**src/rtl/channel_scan_deserializer.sv**
```systemverilog
// rtl/channel_scan_deserializer.sv - 4:1 channel mux scan controller and per-channel deserializer
// Drives the mux select and collects each channel's bits into its own word, then presents complete frames.
module channel_scan_deserializer #(
  parameter int WORD_W = 8
) (
  input  logic                  clk_i,
  input  logic                  rst_i,
  input  logic                  en_i,
  input  logic                  restart_i,
  output logic [1:0]            sel_o,
  input  logic                  mux_in_i,
  output logic                  out_valid_o,
  input  logic                  out_ready_i,
  output logic [4*WORD_W-1:0]   out_data_o,
  output logic                  overflow_o,
  input  logic                  clear_ovf_i,
  output logic                  busy_o
);

  localparam int CW = $clog2(WORD_W);
  localparam logic [CW-1:0] LAST_BIT = CW'(WORD_W - 1);

  typedef enum logic {EMPTY, FULL} ostate_e;

  ostate_e                  state_q, state_d;
  logic [1:0]               sel_q, sel_d;
  logic [CW-1:0]            bit_cnt_q, bit_cnt_d;
  logic [3:0][WORD_W-1:0]   shreg_q, shreg_d;
  logic [4*WORD_W-1:0]      data_q, data_d;
  logic                     ovf_q, ovf_d;
  logic                     frame_done, handshake, ovf_set;

  always_comb begin
    sel_d      = sel_q;
    bit_cnt_d  = bit_cnt_q;
    shreg_d    = shreg_q;
    state_d    = state_q;
    data_d     = data_q;
    ovf_set    = 1'b0;
    frame_done = en_i && !restart_i && (sel_q == 2'd3) && (bit_cnt_q == LAST_BIT);
    handshake  = (state_q == FULL) && out_ready_i;

    if (restart_i) begin
      sel_d     = 2'd0;
      bit_cnt_d = '0;
      shreg_d   = '0;
    end else if (en_i) begin
      shreg_d[sel_q] = {shreg_q[sel_q][WORD_W-2:0], mux_in_i};
      sel_d          = sel_q + 2'd1;
      if (sel_q == 2'd3)
        bit_cnt_d = (bit_cnt_q == LAST_BIT) ? '0 : bit_cnt_q + CW'(1);
    end

    // The completed frame includes the bit sampled in the completing cycle.
    if (frame_done && ((state_q == EMPTY) || out_ready_i)) begin
      data_d  = shreg_d;
      state_d = FULL;
    end else if (frame_done) begin
      ovf_set = 1'b1;
    end else if (handshake) begin
      state_d = EMPTY;
    end

    ovf_d = ovf_set || (ovf_q && !clear_ovf_i);
  end

  always_ff @(posedge clk_i or posedge rst_i) begin
    if (rst_i) begin
      state_q   <= EMPTY;
      sel_q     <= 2'd0;
      bit_cnt_q <= '0;
      shreg_q   <= '0;
      data_q    <= '0;
      ovf_q     <= 1'b0;
    end else begin
      state_q   <= state_d;
      sel_q     <= sel_d;
      bit_cnt_q <= bit_cnt_d;
      shreg_q   <= shreg_d;
      data_q    <= data_d;
      ovf_q     <= ovf_d;
    end
  end

  assign sel_o       = sel_q;
  assign out_valid_o = (state_q == FULL);
  assign out_data_o  = data_q;
  assign overflow_o  = ovf_q;
  assign busy_o      = (sel_q != 2'd0) || (bit_cnt_q != '0);

endmodule

```
**config.mk**
```make
export PLATFORM = asap7
export DESIGN_NAME = channel_scan_deserializer
export DESIGN_NICKNAME = d
export VERILOG_FILES = /design/src/rtl/channel_scan_deserializer.sv
export SDC_FILE = /design/constraint.sdc
export NUM_CORES = 1
export LEC_CHECK = 0
export BUFFER_PORTS_ARGS = -buffer_cell BUFx2_ASAP7_75t_R
export CORE_UTILIZATION = 55
export CORNER = TC
export CTS_BUF_LIST = BUFx8_ASAP7_75t_R
export DETAILED_ROUTE_END_ITERATION = 6
export PLACE_DENSITY = 0.8
export SYNTH_ARGS = -nofsm -noshare
export SYNTH_HDL_FRONTEND = slang
export SYNTH_SLANG_ARGS = --single-unit
```
**constraint.sdc**
```tcl
# times in ps, capacitances in fF
create_clock -name clk_i -period 265 [get_ports clk_i]
set_clock_uncertainty 20 [all_clocks]
set_input_delay 39.75 -clock clk_i [delete_from_list [all_inputs] [get_ports clk_i]]
set_output_delay 39.75 -clock clk_i [all_outputs]
set_load 2 [all_outputs]
```
Word level (Yosys, flattened, before mapping)
Cells that the tools add are included.

cells by class
  divide/modulo/power cells = 0
  equal/unequal tests = 3
  $add $sub $neg = 2
  multipliers = 0
  bitwise logic cells = 1
  multiplexer cells = 18
  shifts and indexed selects = 0
  reduce and logical (&&, ||, !) cells = 19
  order comparisons = 2

operators with widths
  operator                                                                              number
  32-bit two-way mux                                                                    2
  32-bit bitwise mux                                                                    1
  8-bit binary-select mux with 2-bit select                                             1
  8-bit demux with 2-bit select                                                         1
  3-bit two-way mux                                                                     4
  8-bit two-way mux                                                                     1
  2-bit nonzero test                                                                    4
  1-bit logical AND                                                                     7
  7-bit two-way mux                                                                     1
  1-bit two-way mux                                                                     5
  2-bit two-way mux                                                                     2
  2-bit AND reduction                                                                   2
  3-bit by 1-bit adder with 3-bit output (second input constant)                        1
  3-bit == test (second input constant)                                                 1
  1-bit logical OR                                                                      3
  2-bit by 3-bit < comparator with 1-bit output (second input constant)                 1
  3-bit nonzero test                                                                    1
  2-bit by 1-bit adder with 2-bit output (second input constant)                        1
  2-bit == test (second input constant)                                                 1
  2-bit by 1-bit greater-or-equal comparator with 1-bit output (second input constant)  1
  1-bit logical NOT                                                                     2
  2-bit by 1-bit inequality test with 1-bit output (second input constant)              1
  1-bit inverter                                                                        1

storage, ports and cells
  input port bits = 7
  bits in read-only memories = 0
  flip-flop bits (word level) = 71
  bits in latches = 0
  RAM bits = 0
  memories = 0
  logic and storage cells = 54

Logic depth before layout (Yosys ltp)
Gate-level depths: netlist of the first run.

  depth after elaboration = 7
  gate-level depth with buffers = 6
  gate-level depth less buffers = 4

Least setup slack after synthesis of the first run
OpenSTA, ideal clock, no wires.

  path kind = reg-to-reg
  from = register bit_cnt_q[0]
  to = register data_q[16] (netlist: out_data_o[16])
  cell stages (with the launch flop) = 6
  path slack = -7.1 ps
  clock period less this slack = 272.1 ps
  library setup time = 27.8 ps
  required time = 217.2 ps
  arrival = 224.3 ps
  cells stage by stage = DFFASRHQNx1 > OR3x1 > BUFx3 > BUFx5 > OR4x1 > OAI22x1

on the way
  cells in the longest elaborated chain, start to end = 3

ends and longest elaborated chain
  element                 RTL line  RTL
  start, declared         27        logic [CW-1:0] bit_cnt_q, bit_cnt_d;
  start signal, assigned  78        bit_cnt_q <= bit_cnt_d;
  3-bit == test           40        frame_done = en_i && !restart_i && (sel_q == 2'd3) && (bit_cnt_q == LAST_BIT);
  1-bit logical AND       40
  1-bit logical AND       55        if (frame_done && ((state_q == EMPTY) || out_ready_i)) begin
  end signal, assigned    80        data_q <= data_d;
  end, declared           29        logic [4*WORD_W-1:0] data_q, data_d;

No other way between the ends.
A chain may end at the register's enable or synchronous reset.

Worst setup path in the final report of the first run
  from = register sel_q[0] (netlist: sel_o[0])
  to = output busy_o

on the way
  cells in the longest elaborated chain, start to end = 2

ends and longest elaborated chain
  element                 RTL line  RTL
  start, declared         26        logic [1:0] sel_q, sel_d;
  start signal, assigned  77        sel_q <= sel_d;
  2-bit nonzero test      89        assign busy_o = (sel_q != 2'd0) || (bit_cnt_q != '0);
  1-bit logical OR        89
  end, declared           17        output logic busy_o

No other way between the ends.

==> results of run 1 <==
==> report_power, final <==
part | switching [W] | internal, W
clock | 0.000120 | 0.000136
combinational | 0.0000544 | 0.0000398
sequential | 0.00000661 | 0.000209
total | 0.000181 | 0.000384
==> what timing repair did <==
| item | in CTS | in global routing |
|---|---|---|
| cloned | 1 | 0 |
| resized for setup | 15 | 1 |
| hold endpoints to repair | 24 | 0 |
| hold buffers | 5 | 0 |
| setup endpoints to repair | 10 | 32 |
| pin swaps | 12 | 9 |
| setup buffers | 6 | 5 |
==> layer usage <==
metal,global-route usage [%],share of wire (%)
M3,18.2,50
M6,0,0
M5,2.71,3.2
M4,2.50,10
M7,0,0
M2,20.4,36
==> stage by stage <==
stage                     total power [W]  instance area, µm²  utilization [%]  setup TNS [ps]
final                            0.000565                65.2             71.3           -38.2
after global placement           0.000301                60.9             66.7           -9.79
after global routing             0.000582                65.2             71.3            -137
after CTS                        0.000562                64.6             70.8           -29.8
after detailed placement         0.000302                60.9             66.7           -35.7
after floorplan                  0.000285                55.2                -               0
==> cells in the final DEF (no fill, tap or decap), types with 3 or more instances in the layout <==
cell type,count
DFFASRHQNx1,71
TIEHIx1,71
BUFx2,46
INVx1,36
BUFx3,23
AOI211x1,22
AO21x1,22
OA21x2,21
BUFx6f,20
OR4x1,18
OA31x2,16
AND4x1,15
NOR2x1,12
BUFx8,10
AND2x2,7
INVx2,5
OAI21x1,5
INVx3,4
NAND2x1,4
AND3x1,4
OR3x1,3
AO21x2,3
==> state kept, by name (all words and copies together) (netlist names) <==
signal / flops
shreg_q: 32
overflow_o: 1
bit_cnt_q: 3
out_valid_o: 1
sel_o: 2
out_data_o: 32
==> worst reg2reg max path, delay by kind of cell (launching register included) <==
family | cells | stage delay (ps)
AND/OR/NAND/NOR | 2 | 79
buffers and inverters | 3 | 75
flip-flops | 1 | 71
AO/OA/AOI/OAI | 1 | 19
==> cell type report <==
| cell class | instances | area [µm²] | area share, % |
|---|---|---|---|
| Clock inverter | 6 | 0.423 | 0.649 |
| Timing Repair Buffer | 90 | 8.40 | 12.9 |
| Multi-Input combinational cell | 166 | 20.6 | 31.6 |
| Inverter | 41 | 1.91 | 2.93 |
| Tap cell | 70 | 2.04 | 3.13 |
| Tie cell | 71 | 3.11 | 4.77 |
| Clock buffer | 10 | 1.75 | 2.69 |
| Sequential cell | 71 | 26.9 | 41.3 |
==> path summary, 6_finish.rpt <==
path / end / slack, ps
worst min-delay path: overflow_o / 4
max in group asynchronous: shreg_q[20] / 137
worst min register to register: overflow_o / 37
worst max-delay path: busy_o / -5
worst max register to register: out_data_o[26] / -4
min in group asynchronous: out_data_o[22] / 5
==> logic make-up after synthesis <==
kind of cell | count (synthesis) | share of synthesized area (%)
buffers and inverters | 68 | 8.99
other | 1 | 0.0840
AOI/OAI and AO/OA | 92 | 24.4
DFF | 71 | 51.7
and+or+nand+nor | 72 | 14.2
xor gates and xnor gates | 2 | 0.616
==> results.sh, run 1 <==
export IMPL_finalCriticalPeriod_ps=270
export IMPL_num_antenna_cells=0
export IMPL_setup_viol=20
export IMPL_crit_family="flip-flops"
export IMPL_nNetsFinal=457
export IMPL_max_vdd_ir_drop_mv=3.83
export IMPL_synth_cell_type_count=35
export IMPL_die_w_um=11.7
export IMPL_max_slew_margin_pct=63.8
export IMPL_drt_iter0_drc=50
export IMPL_clk_latency_ps=54
export IMPL_drt_m2_wl_um=354
export IMPL_syn_inst=306
export IMPL_critical_path_max_stage_delay_ps=63
export IMPL_ys_flop_type="DFFASRHQNx1"
export IMPL_reg2regPathDepth=6
export IMPL_globalplace_congestion=0.521
export IMPL_cts_tree="done"
export IMPL_hold_path_class="in -> reg"
export IMPL_start_util_pct=57.0
export IMPL_path_max_fanout=5
export IMPL_synth_common_cells="71 x DFFASRHQNx1, 39 x INVx1, 22 x AO21x1, 22 x AOI211x1, 21 x OA21x2"
export IMPL_syn_area_per_cell_um2=0.170
export IMPL_grt_pass1_vias=3243
export IMPL_power_density_nw_per_um2=8670
export IMPL_dr_pass1_iters=3
export IMPL_ys_seq_elements=71
export IMPL_synth_seq_area_share_pct=51.7
export IMPL_num_io_pins=44
export IMPL_post_route_period_util_pct=102
export IMPL_num_rows=35
export IMPL_viasPerCell=6.70
export IMPL_fmax_mhz=3710
export IMPL_setup_slack_ps=-4.81
export IMPL_dpl_hpwl_um=664
export IMPL_yosysMostFrequentCell="DFFASRHQNx1"
export IMPL_synth_area_um2=52.1
export IMPL_fillers=426
export IMPL_drc=0
export IMPL_ctsLongestPathBuffers=2
export IMPL_rsz0062_at_grt="yes"
export IMPL_io_buffers=43
export IMPL_wirelength_um=979
export IMPL_crit_type="reg -> out"
export IMPL_dieHeight_um=11.7
export IMPL_async_flop_share_pct=100
export IMPL_grtUsageTotal_pct=8.93
export IMPL_cp_end_kind="primary output"
export IMPL_worstSetupStartpoint="sel_o[0]"
export IMPL_grt_max_degree=33
export IMPL_fin_cells=525
export IMPL_path_cells="BUFx6f > AND5x2 > INVx2 > BUFx3"
export IMPL_num_vias=3519
export IMPL_dp_slack_ps=-5.68
export IMPL_crit_cells=4
export IMPL_ys_warn_count=1
export IMPL_max_cap_violations=0
export IMPL_cts_sinks=71
export IMPL_core_um2=91.3
export IMPL_ant_nets=0
export IMPL_final_max_slew_viol_count=0
export IMPL_m4WireLength_um=99
export IMPL_r2r_start="sel_o[1]"
export IMPL_grt_overflow_total=0
export IMPL_numCtsBuffers=9
export IMPL_violations="setup timing"
export IMPL_worstHoldStart="clear_ovf_i"
export IMPL_hold_slack_ps=4.26
export IMPL_drive_gt1_share_pct=36.7
export IMPL_grt_pass1_wl_mm=1.58
export IMPL_dieArea_um2=138
export IMPL_hold_viol=0
export IMPL_clk_pin_slew_ps=17
export IMPL_tightest_slew_ps=116
export IMPL_placedCellCount=492
export IMPL_p_leak_nw=48.2
export IMPL_status="finished with violations"
export IMPL_cp_data_required_time_ps=205
export IMPL_crit_buf_inv=3
export IMPL_startpoint_type="flip-flop"
export IMPL_root_buffer="BUFx8"
export IMPL_areaGrowthSynthToFinish_pct=25.1
export IMPL_wire_per_inst_um=1.86
export IMPL_crit_slowest_cell="DFFASRHQNx1"
export IMPL_m3WireLength_um=493
export IMPL_yosys_area_top_type="DFFASRHQNx1"
export IMPL_crit_arrival_ps=210
export IMPL_netlist_area_leader_share_pct=51.7
export IMPL_htree_num_levels=3
export IMPL_worstHoldPathCells=4
export IMPL_synth_area_leaders="DFFASRHQNx1 52%, AOI211x1 7.4%, OA31x2 6.7%"
Note: power is estimated with default switching activity, not from simulation.
==> run 2: changes to the inputs <==
Settings changed: ABC_AREA set to 1.
==> results.sh, run 2 <==
export IMPL_core_um2=96.1
export IMPL_fin_cells=573
export IMPL_nNetsFinal=503
export IMPL_yosysMostFrequentCell="OAI21x1"
export IMPL_placedCellCount=543
export IMPL_p_leak_nw=49.3
export IMPL_clk_pin_slew_ps=16
export IMPL_max_slew_margin_pct=68.5
export IMPL_cp_end_kind="primary output"
export IMPL_drc=0
export IMPL_dieHeight_um=11.9
export IMPL_syn_inst=355
export IMPL_crit_top_cell="BUFx3"
export IMPL_num_rows=36
export IMPL_die_w_um=11.9
export IMPL_grtUsageTotal_pct=8.41
export IMPL_synth_area_um2=54.4
export IMPL_crit_type="reg -> out"
export IMPL_synth_cell_type_count=27
export IMPL_max_cap_violations=0
export IMPL_power_density_nw_per_um2=8540
export IMPL_critical_path_max_stage_delay_ps=62
export IMPL_drive_gt1_share_pct=28.3
export IMPL_setup_viol=0
export IMPL_numCtsBuffers=9
export IMPL_crit_family="flip-flops"
export IMPL_m3WireLength_um=454
export IMPL_post_route_period_util_pct=99.0
export IMPL_rsz0062_at_grt="yes"
export IMPL_start_util_pct=56.6
export IMPL_dr_pass1_iters=3
export IMPL_io_buffers=43
export IMPL_final_util_pct=68.8
export IMPL_async_flop_share_pct=100
export IMPL_num_vias=3452
export IMPL_grt_max_degree=33
export IMPL_synth_area_leaders="DFFASRHQNx1 49%, OAI21x1 16%, AOI21x1 6.6%"
export IMPL_dieArea_um2=143
export IMPL_synth_common_cells="75 x OAI21x1, 71 x DFFASRHQNx1, 51 x INVx1"
export IMPL_ctsLongestPathBuffers=2
export IMPL_fmax_mhz=3810
export IMPL_num_antenna_cells=0
export IMPL_netlist_area_leader_share_pct=49.5
export IMPL_ys_warn_count=1
export IMPL_hold_viol=0
export IMPL_tightest_slew_ps=101
export IMPL_drt_iter0_drc=129
export IMPL_grt_overflow_total=0
export IMPL_startpoint_type="flip-flop"
export IMPL_max_vdd_ir_drop_mv=3.46
export IMPL_path_max_fanout=2
export IMPL_htree_num_levels=3
export IMPL_wire_per_inst_um=1.57
export IMPL_drt_m2_wl_um=323
export IMPL_final_max_slew_viol_count=0
export IMPL_clk_latency_ps=53
export IMPL_wirelength_um=897
export IMPL_root_buffer="BUFx8"
export IMPL_grt_pass1_vias=3410
export IMPL_mostFrequentLayoutCells="75 x OAI21x1, 71 x DFFASRHQNx1, 71 x TIEHIx1"
export IMPL_cts_sinks=71
export IMPL_crit_buf_inv=2
export IMPL_num_io_pins=44
export IMPL_globalplace_congestion=0.524
export IMPL_yosys_area_top_type="DFFASRHQNx1"
export IMPL_ant_nets=0
export IMPL_syn_area_per_cell_um2=0.153
export IMPL_status="complete, no violations"
export IMPL_m4WireLength_um=81
export IMPL_viasPerCell=6.02
export IMPL_reg2regPathDepth=8
export IMPL_grt_pass1_wl_mm=1.53
export IMPL_layout_commonest_cell="OAI21x1"
export IMPL_path_cells="BUFx3 > AND2x4 > NAND3x1 > BUFx3"
export IMPL_crit_cells=4
export IMPL_tns_ps=0
export IMPL_cp_data_required_time_ps=205
export IMPL_ys_flop_type="DFFASRHQNx1"
export IMPL_crit_arrival_ps=203
export IMPL_ys_seq_elements=71
export IMPL_synth_seq_area_share_pct=49.5
export IMPL_cts_tree="done"
export IMPL_areaGrowthSynthToFinish_pct=21.5
export IMPL_crit_slowest_cell="DFFASRHQNx1"
export IMPL_finalCriticalPeriod_ps=262
export IMPL_dpl_hpwl_um=638
export IMPL_hold_path_class="in -> async"
run 2: cell count changes after synthesis, sizes merged, moves of 9 or more:
| cell | previous run | this run |
|---|---|---|
| OR4 | 18 | 0 |
| NAND2 | 5 | 46 |
| AO21 | 25 | 0 |
| OA21 | 21 | 3 |
| AOI211 | 22 | 0 |
| AND4 | 15 | 1 |
| BUF | 27 | 16 |
| AOI21 | 1 | 31 |
| OAI21 | 5 | 75 |
| INV | 41 | 84 |
| OA31 | 16 | 0 |
| NAND3 | 1 | 10 |
run 2: path summary, 6_finish.rpt:
check | startpoint | end | slack [ps]
max | bit_cnt_q[0] | busy_o | 3
min | rst_i | shreg_q[4] | 2
max reg2reg | sel_o[1] | out_data_o[21] | 9
min reg2reg | overflow_o | overflow_o | 38
max in group asynchronous | rst_i | shreg_q[22] | 137
min in group clk_i | clear_ovf_i | overflow_o | 7
run 2: cell families after synthesis:
logic type / count (synthesis) / share of synthesized area (%)
other cells: 1 / 0.0804
buf+inv: 100 / 12.1
flops: 71 / 49.5
xor+xnor: 1 / 0.295
simple gates: 70 / 14.0
compound gates: 112 / 24.0
run 2: layout make-up:
cell class	count	area, µm²
sequential	71	26.9
tie	71	3.11
clock buffer	10	1.75
fill	514	29.9
inverter	84	4.32
clock inverter	6	0.423
multi-input combinational	183	21.0
timing repair buffer	76	6.56
tap	72	2.10
run 2: repair_timing:
item	CTS	global route
endpoints found under the setup margin	1	18
hold buffers	4	0
endpoints found under the hold margin	23	0
pin swaps	1	1
resized for setup	2	3
setup buffers	6	4
run 2: worst reg2reg max path: stages (launching register included):
cell         delay, ps
DFFASRHQNx1         61
BUFx3               27
INVx3               11
NAND2x2             17
NOR2x2              21
NAND2x2             22
BUFx6f              31
OAI21x1             19
OAI21x1             11
run 2: per-layer routing:
layer	share of wire, %	global-route usage (%)	up-vias
M7	0	0	-
M6	0	0	0
M3	51	17.1	188
M4	9.0	2.67	37
M1	-	-	1306
M5	4.1	3.10	0
M2	36	18.6	1921
run 2: per-stage QoR:
stage	power [W]	instance area (µm²)	setup WS, ps	hold slack [ps]
finish	0.000565	66.1	2.71	1.92
global route	0.000583	66.1	-3.14	4.22
CTS	0.000561	65.6	1.43	2.79
detailed placement	0.000300	62.5	3.83	33.3
global placement	0.000299	62.5	7.59	32.7
floorplan	0.000284	57.5	0.775	15.4
run 2: power breakdown:
part | switching (W) | internal (W)
clock network | 0.000119 | 0.000136
logic | 0.0000659 | 0.0000399
registers | 0.00000810 | 0.000196
total | 0.000193 | 0.000371
==> run 3: changes to the inputs <==
Settings changed: CORE_UTILIZATION 55 to 40, PLACE_DENSITY 0.8 to 0.62.
==> results.sh, run 3 (synthesized netlist as in run 2, its figures left out) <==
export IMPL_placedCellCount=556
export IMPL_setup_viol=0
export IMPL_num_io_pins=44
export IMPL_fin_cells=581
export IMPL_grt_pass1_vias=3214
export IMPL_netSwitchingFraction_pct=31.1
export IMPL_dieArea_um2=187
export IMPL_io_buffers=43
export IMPL_status="complete, no violations"
export IMPL_ff2ff_setup_slack_ps=4
export IMPL_critical_path_max_stage_delay_ps=63
export IMPL_wirelength_um=939
export IMPL_areaGrowthSynthToFinish_pct=22.3
export IMPL_post_route_period_util_pct=98.6
export IMPL_max_slew_margin_pct=61.7
export IMPL_dieHeight_um=13.7
export IMPL_max_vdd_ir_drop_mv=2.74
export IMPL_clk_pin_slew_ps=15
export IMPL_crit_arrival_ps=275
export IMPL_dr_pass1_iters=3
export IMPL_ant_nets=0
export IMPL_cts_sinks=71
export IMPL_grt_max_degree=72
export IMPL_fmax_mhz=3830
export IMPL_grt_pass1_wl_mm=1.56
export IMPL_viasPerCell=5.80
export IMPL_die_w_um=13.7
export IMPL_num_antenna_cells=0
export IMPL_crit_buf_inv=3
export IMPL_power_density_nw_per_um2=8780
export IMPL_final_max_slew_viol_count=0
export IMPL_grtUsageTotal_pct=6.73
export IMPL_nNetsFinal=501
export IMPL_num_vias=3369
export IMPL_ctsLongestPathBuffers=2
export IMPL_crit_family="buffers and inverters"
export IMPL_p_seq_share_pct=35.0
export IMPL_startpoint_type="flip-flop"
export IMPL_p_leak_nw=49.1
export IMPL_globalplace_congestion=0.538
export IMPL_tns_ps=0
export IMPL_wire_per_inst_um=1.62
export IMPL_max_cap_violations=0
export IMPL_hold_path_class="in -> async"
export IMPL_grt_overflow_total=0
export IMPL_path_cells="BUFx3 > INVx3 > NAND2x2 > NOR2x2 > NAND2x2 > BUFx10 > OAI21x1 > OAI21x1"
export IMPL_crit_slowest_cell="DFFASRHQNx1"
export IMPL_numCtsBuffers=9
export IMPL_cp_data_required_time_ps=278
export IMPL_hold_viol=0
export IMPL_clk_latency_ps=53
export IMPL_tightest_slew_ps=123
export IMPL_cp_end_kind="flip-flop"
export IMPL_drt_iter0_drc=36
export IMPL_crit_type="reg -> reg"
export IMPL_layout_commonest_cell="OAI21x1"
export IMPL_path_max_fanout=19
export IMPL_core_um2=132
export IMPL_rsz0062_at_grt="yes"
export IMPL_pwr_share_comb_pct=18.1
export IMPL_finalCriticalPeriod_ps=261
export IMPL_p_int_w=0.000402
export IMPL_root_buffer="BUFx8"
export IMPL_p_clk_share_pct=46.9
export IMPL_cts_tree="done"
export IMPL_mostFrequentLayoutCells="75 x OAI21x1, 71 x DFFASRHQNx1, 71 x TIEHIx1"
export IMPL_drc=0
export IMPL_htree_num_levels=3
export IMPL_drive_gt1_share_pct=27.6
export IMPL_p_switching_w=0.000181
export IMPL_start_util_pct=41.3
export IMPL_dpl_hpwl_um=652
export IMPL_num_rows=42
run 3: cell count changes in the layout (fill, tap and decap cells not counted), sizes merged:
| cell | change |
|---|---|
| BUF | +1 |
| INV | -5 |
run 3: area by class of cell:
class	instances	area, µm²
clock buffer	13	2.27
tie	71	3.11
sequential	71	26.9
inverter	84	4.32
timing repair buffer	74	6.46
clock inverter	1	0.0437
fill	709	65.1
multi-input combinational	183	21.0
tap	84	2.45
run 3: metrics by stage:
stage	setup slack, ps	power, W	area, µm²	hold slack [ps]	util, %
after global placement	-1.31	0.000302	63.0	32.9	47.9
after floorplan	0.775	0.000284	57.5	15.4	-
final	3.82	0.000584	66.5	0.809	50.5
after global routing	-2.28	0.000605	66.5	1.80	50.5
after CTS	-0.278	0.000584	66.2	1.33	50.3
after detailed placement	-5.53	0.000302	63.0	32.8	47.9
run 3: path summary, 6_finish.rpt:
check	depth (start not counted)	end	start
setup / recovery	8	out_data_o[2]	sel_o[1]
hold / removal	3	shreg_q[4]	rst_i
setup reg to reg	8	out_data_o[2]	sel_o[1]
hold reg to reg	1	overflow_o	overflow_o
max in group asynchronous	3	shreg_q[22]	rst_i
min in group clk_i	4	shreg_q[8]	restart_i
run 3: worst min-delay path, stage by stage:
cell,delay (ps)
BUFx2,16
INVx2,6
BUFx6f,45
run 3: what timing repair did:
action                                  in CTS  in global routing
hold buffers                                 3                  0
hold endpoints to repair                     3                  0
setup buffers                                6                  3
gates resized for setup                      3                  1
pin swaps                                    2                  1
endpoints found under the setup margin       7                 13
run 3: routing by layer:
| metal | vias up | track usage (%) | wire length (µm) |
|---|---|---|---|
| M2 | 1913 | 15.4 | 376 |
| M3 | 122 | 12.9 | 467 |
| M4 | 34 | 2.20 | 61 |
| M7 | - | 0 | 0 |
| M1 | 1300 | - | - |
| M6 | 0 | 0 | 0 |
| M5 | 0 | 2.77 | 33 |
run 3: power by group through the flow:
stage / logic [W] / clock network, W / registers [W]
6_report: 0.000106 / 0.000274 / 0.000204
5_1_grt: 0.000112 / 0.000289 / 0.000205
4_1_cts: 0.000101 / 0.000278 / 0.000204
3_5_place_dp: 0.0000922 / 0 / 0.000210
3_3_place_gp: 0.0000917 / 0 / 0.000210
2_1_floorplan: 0.0000741 / 0 / 0.000210
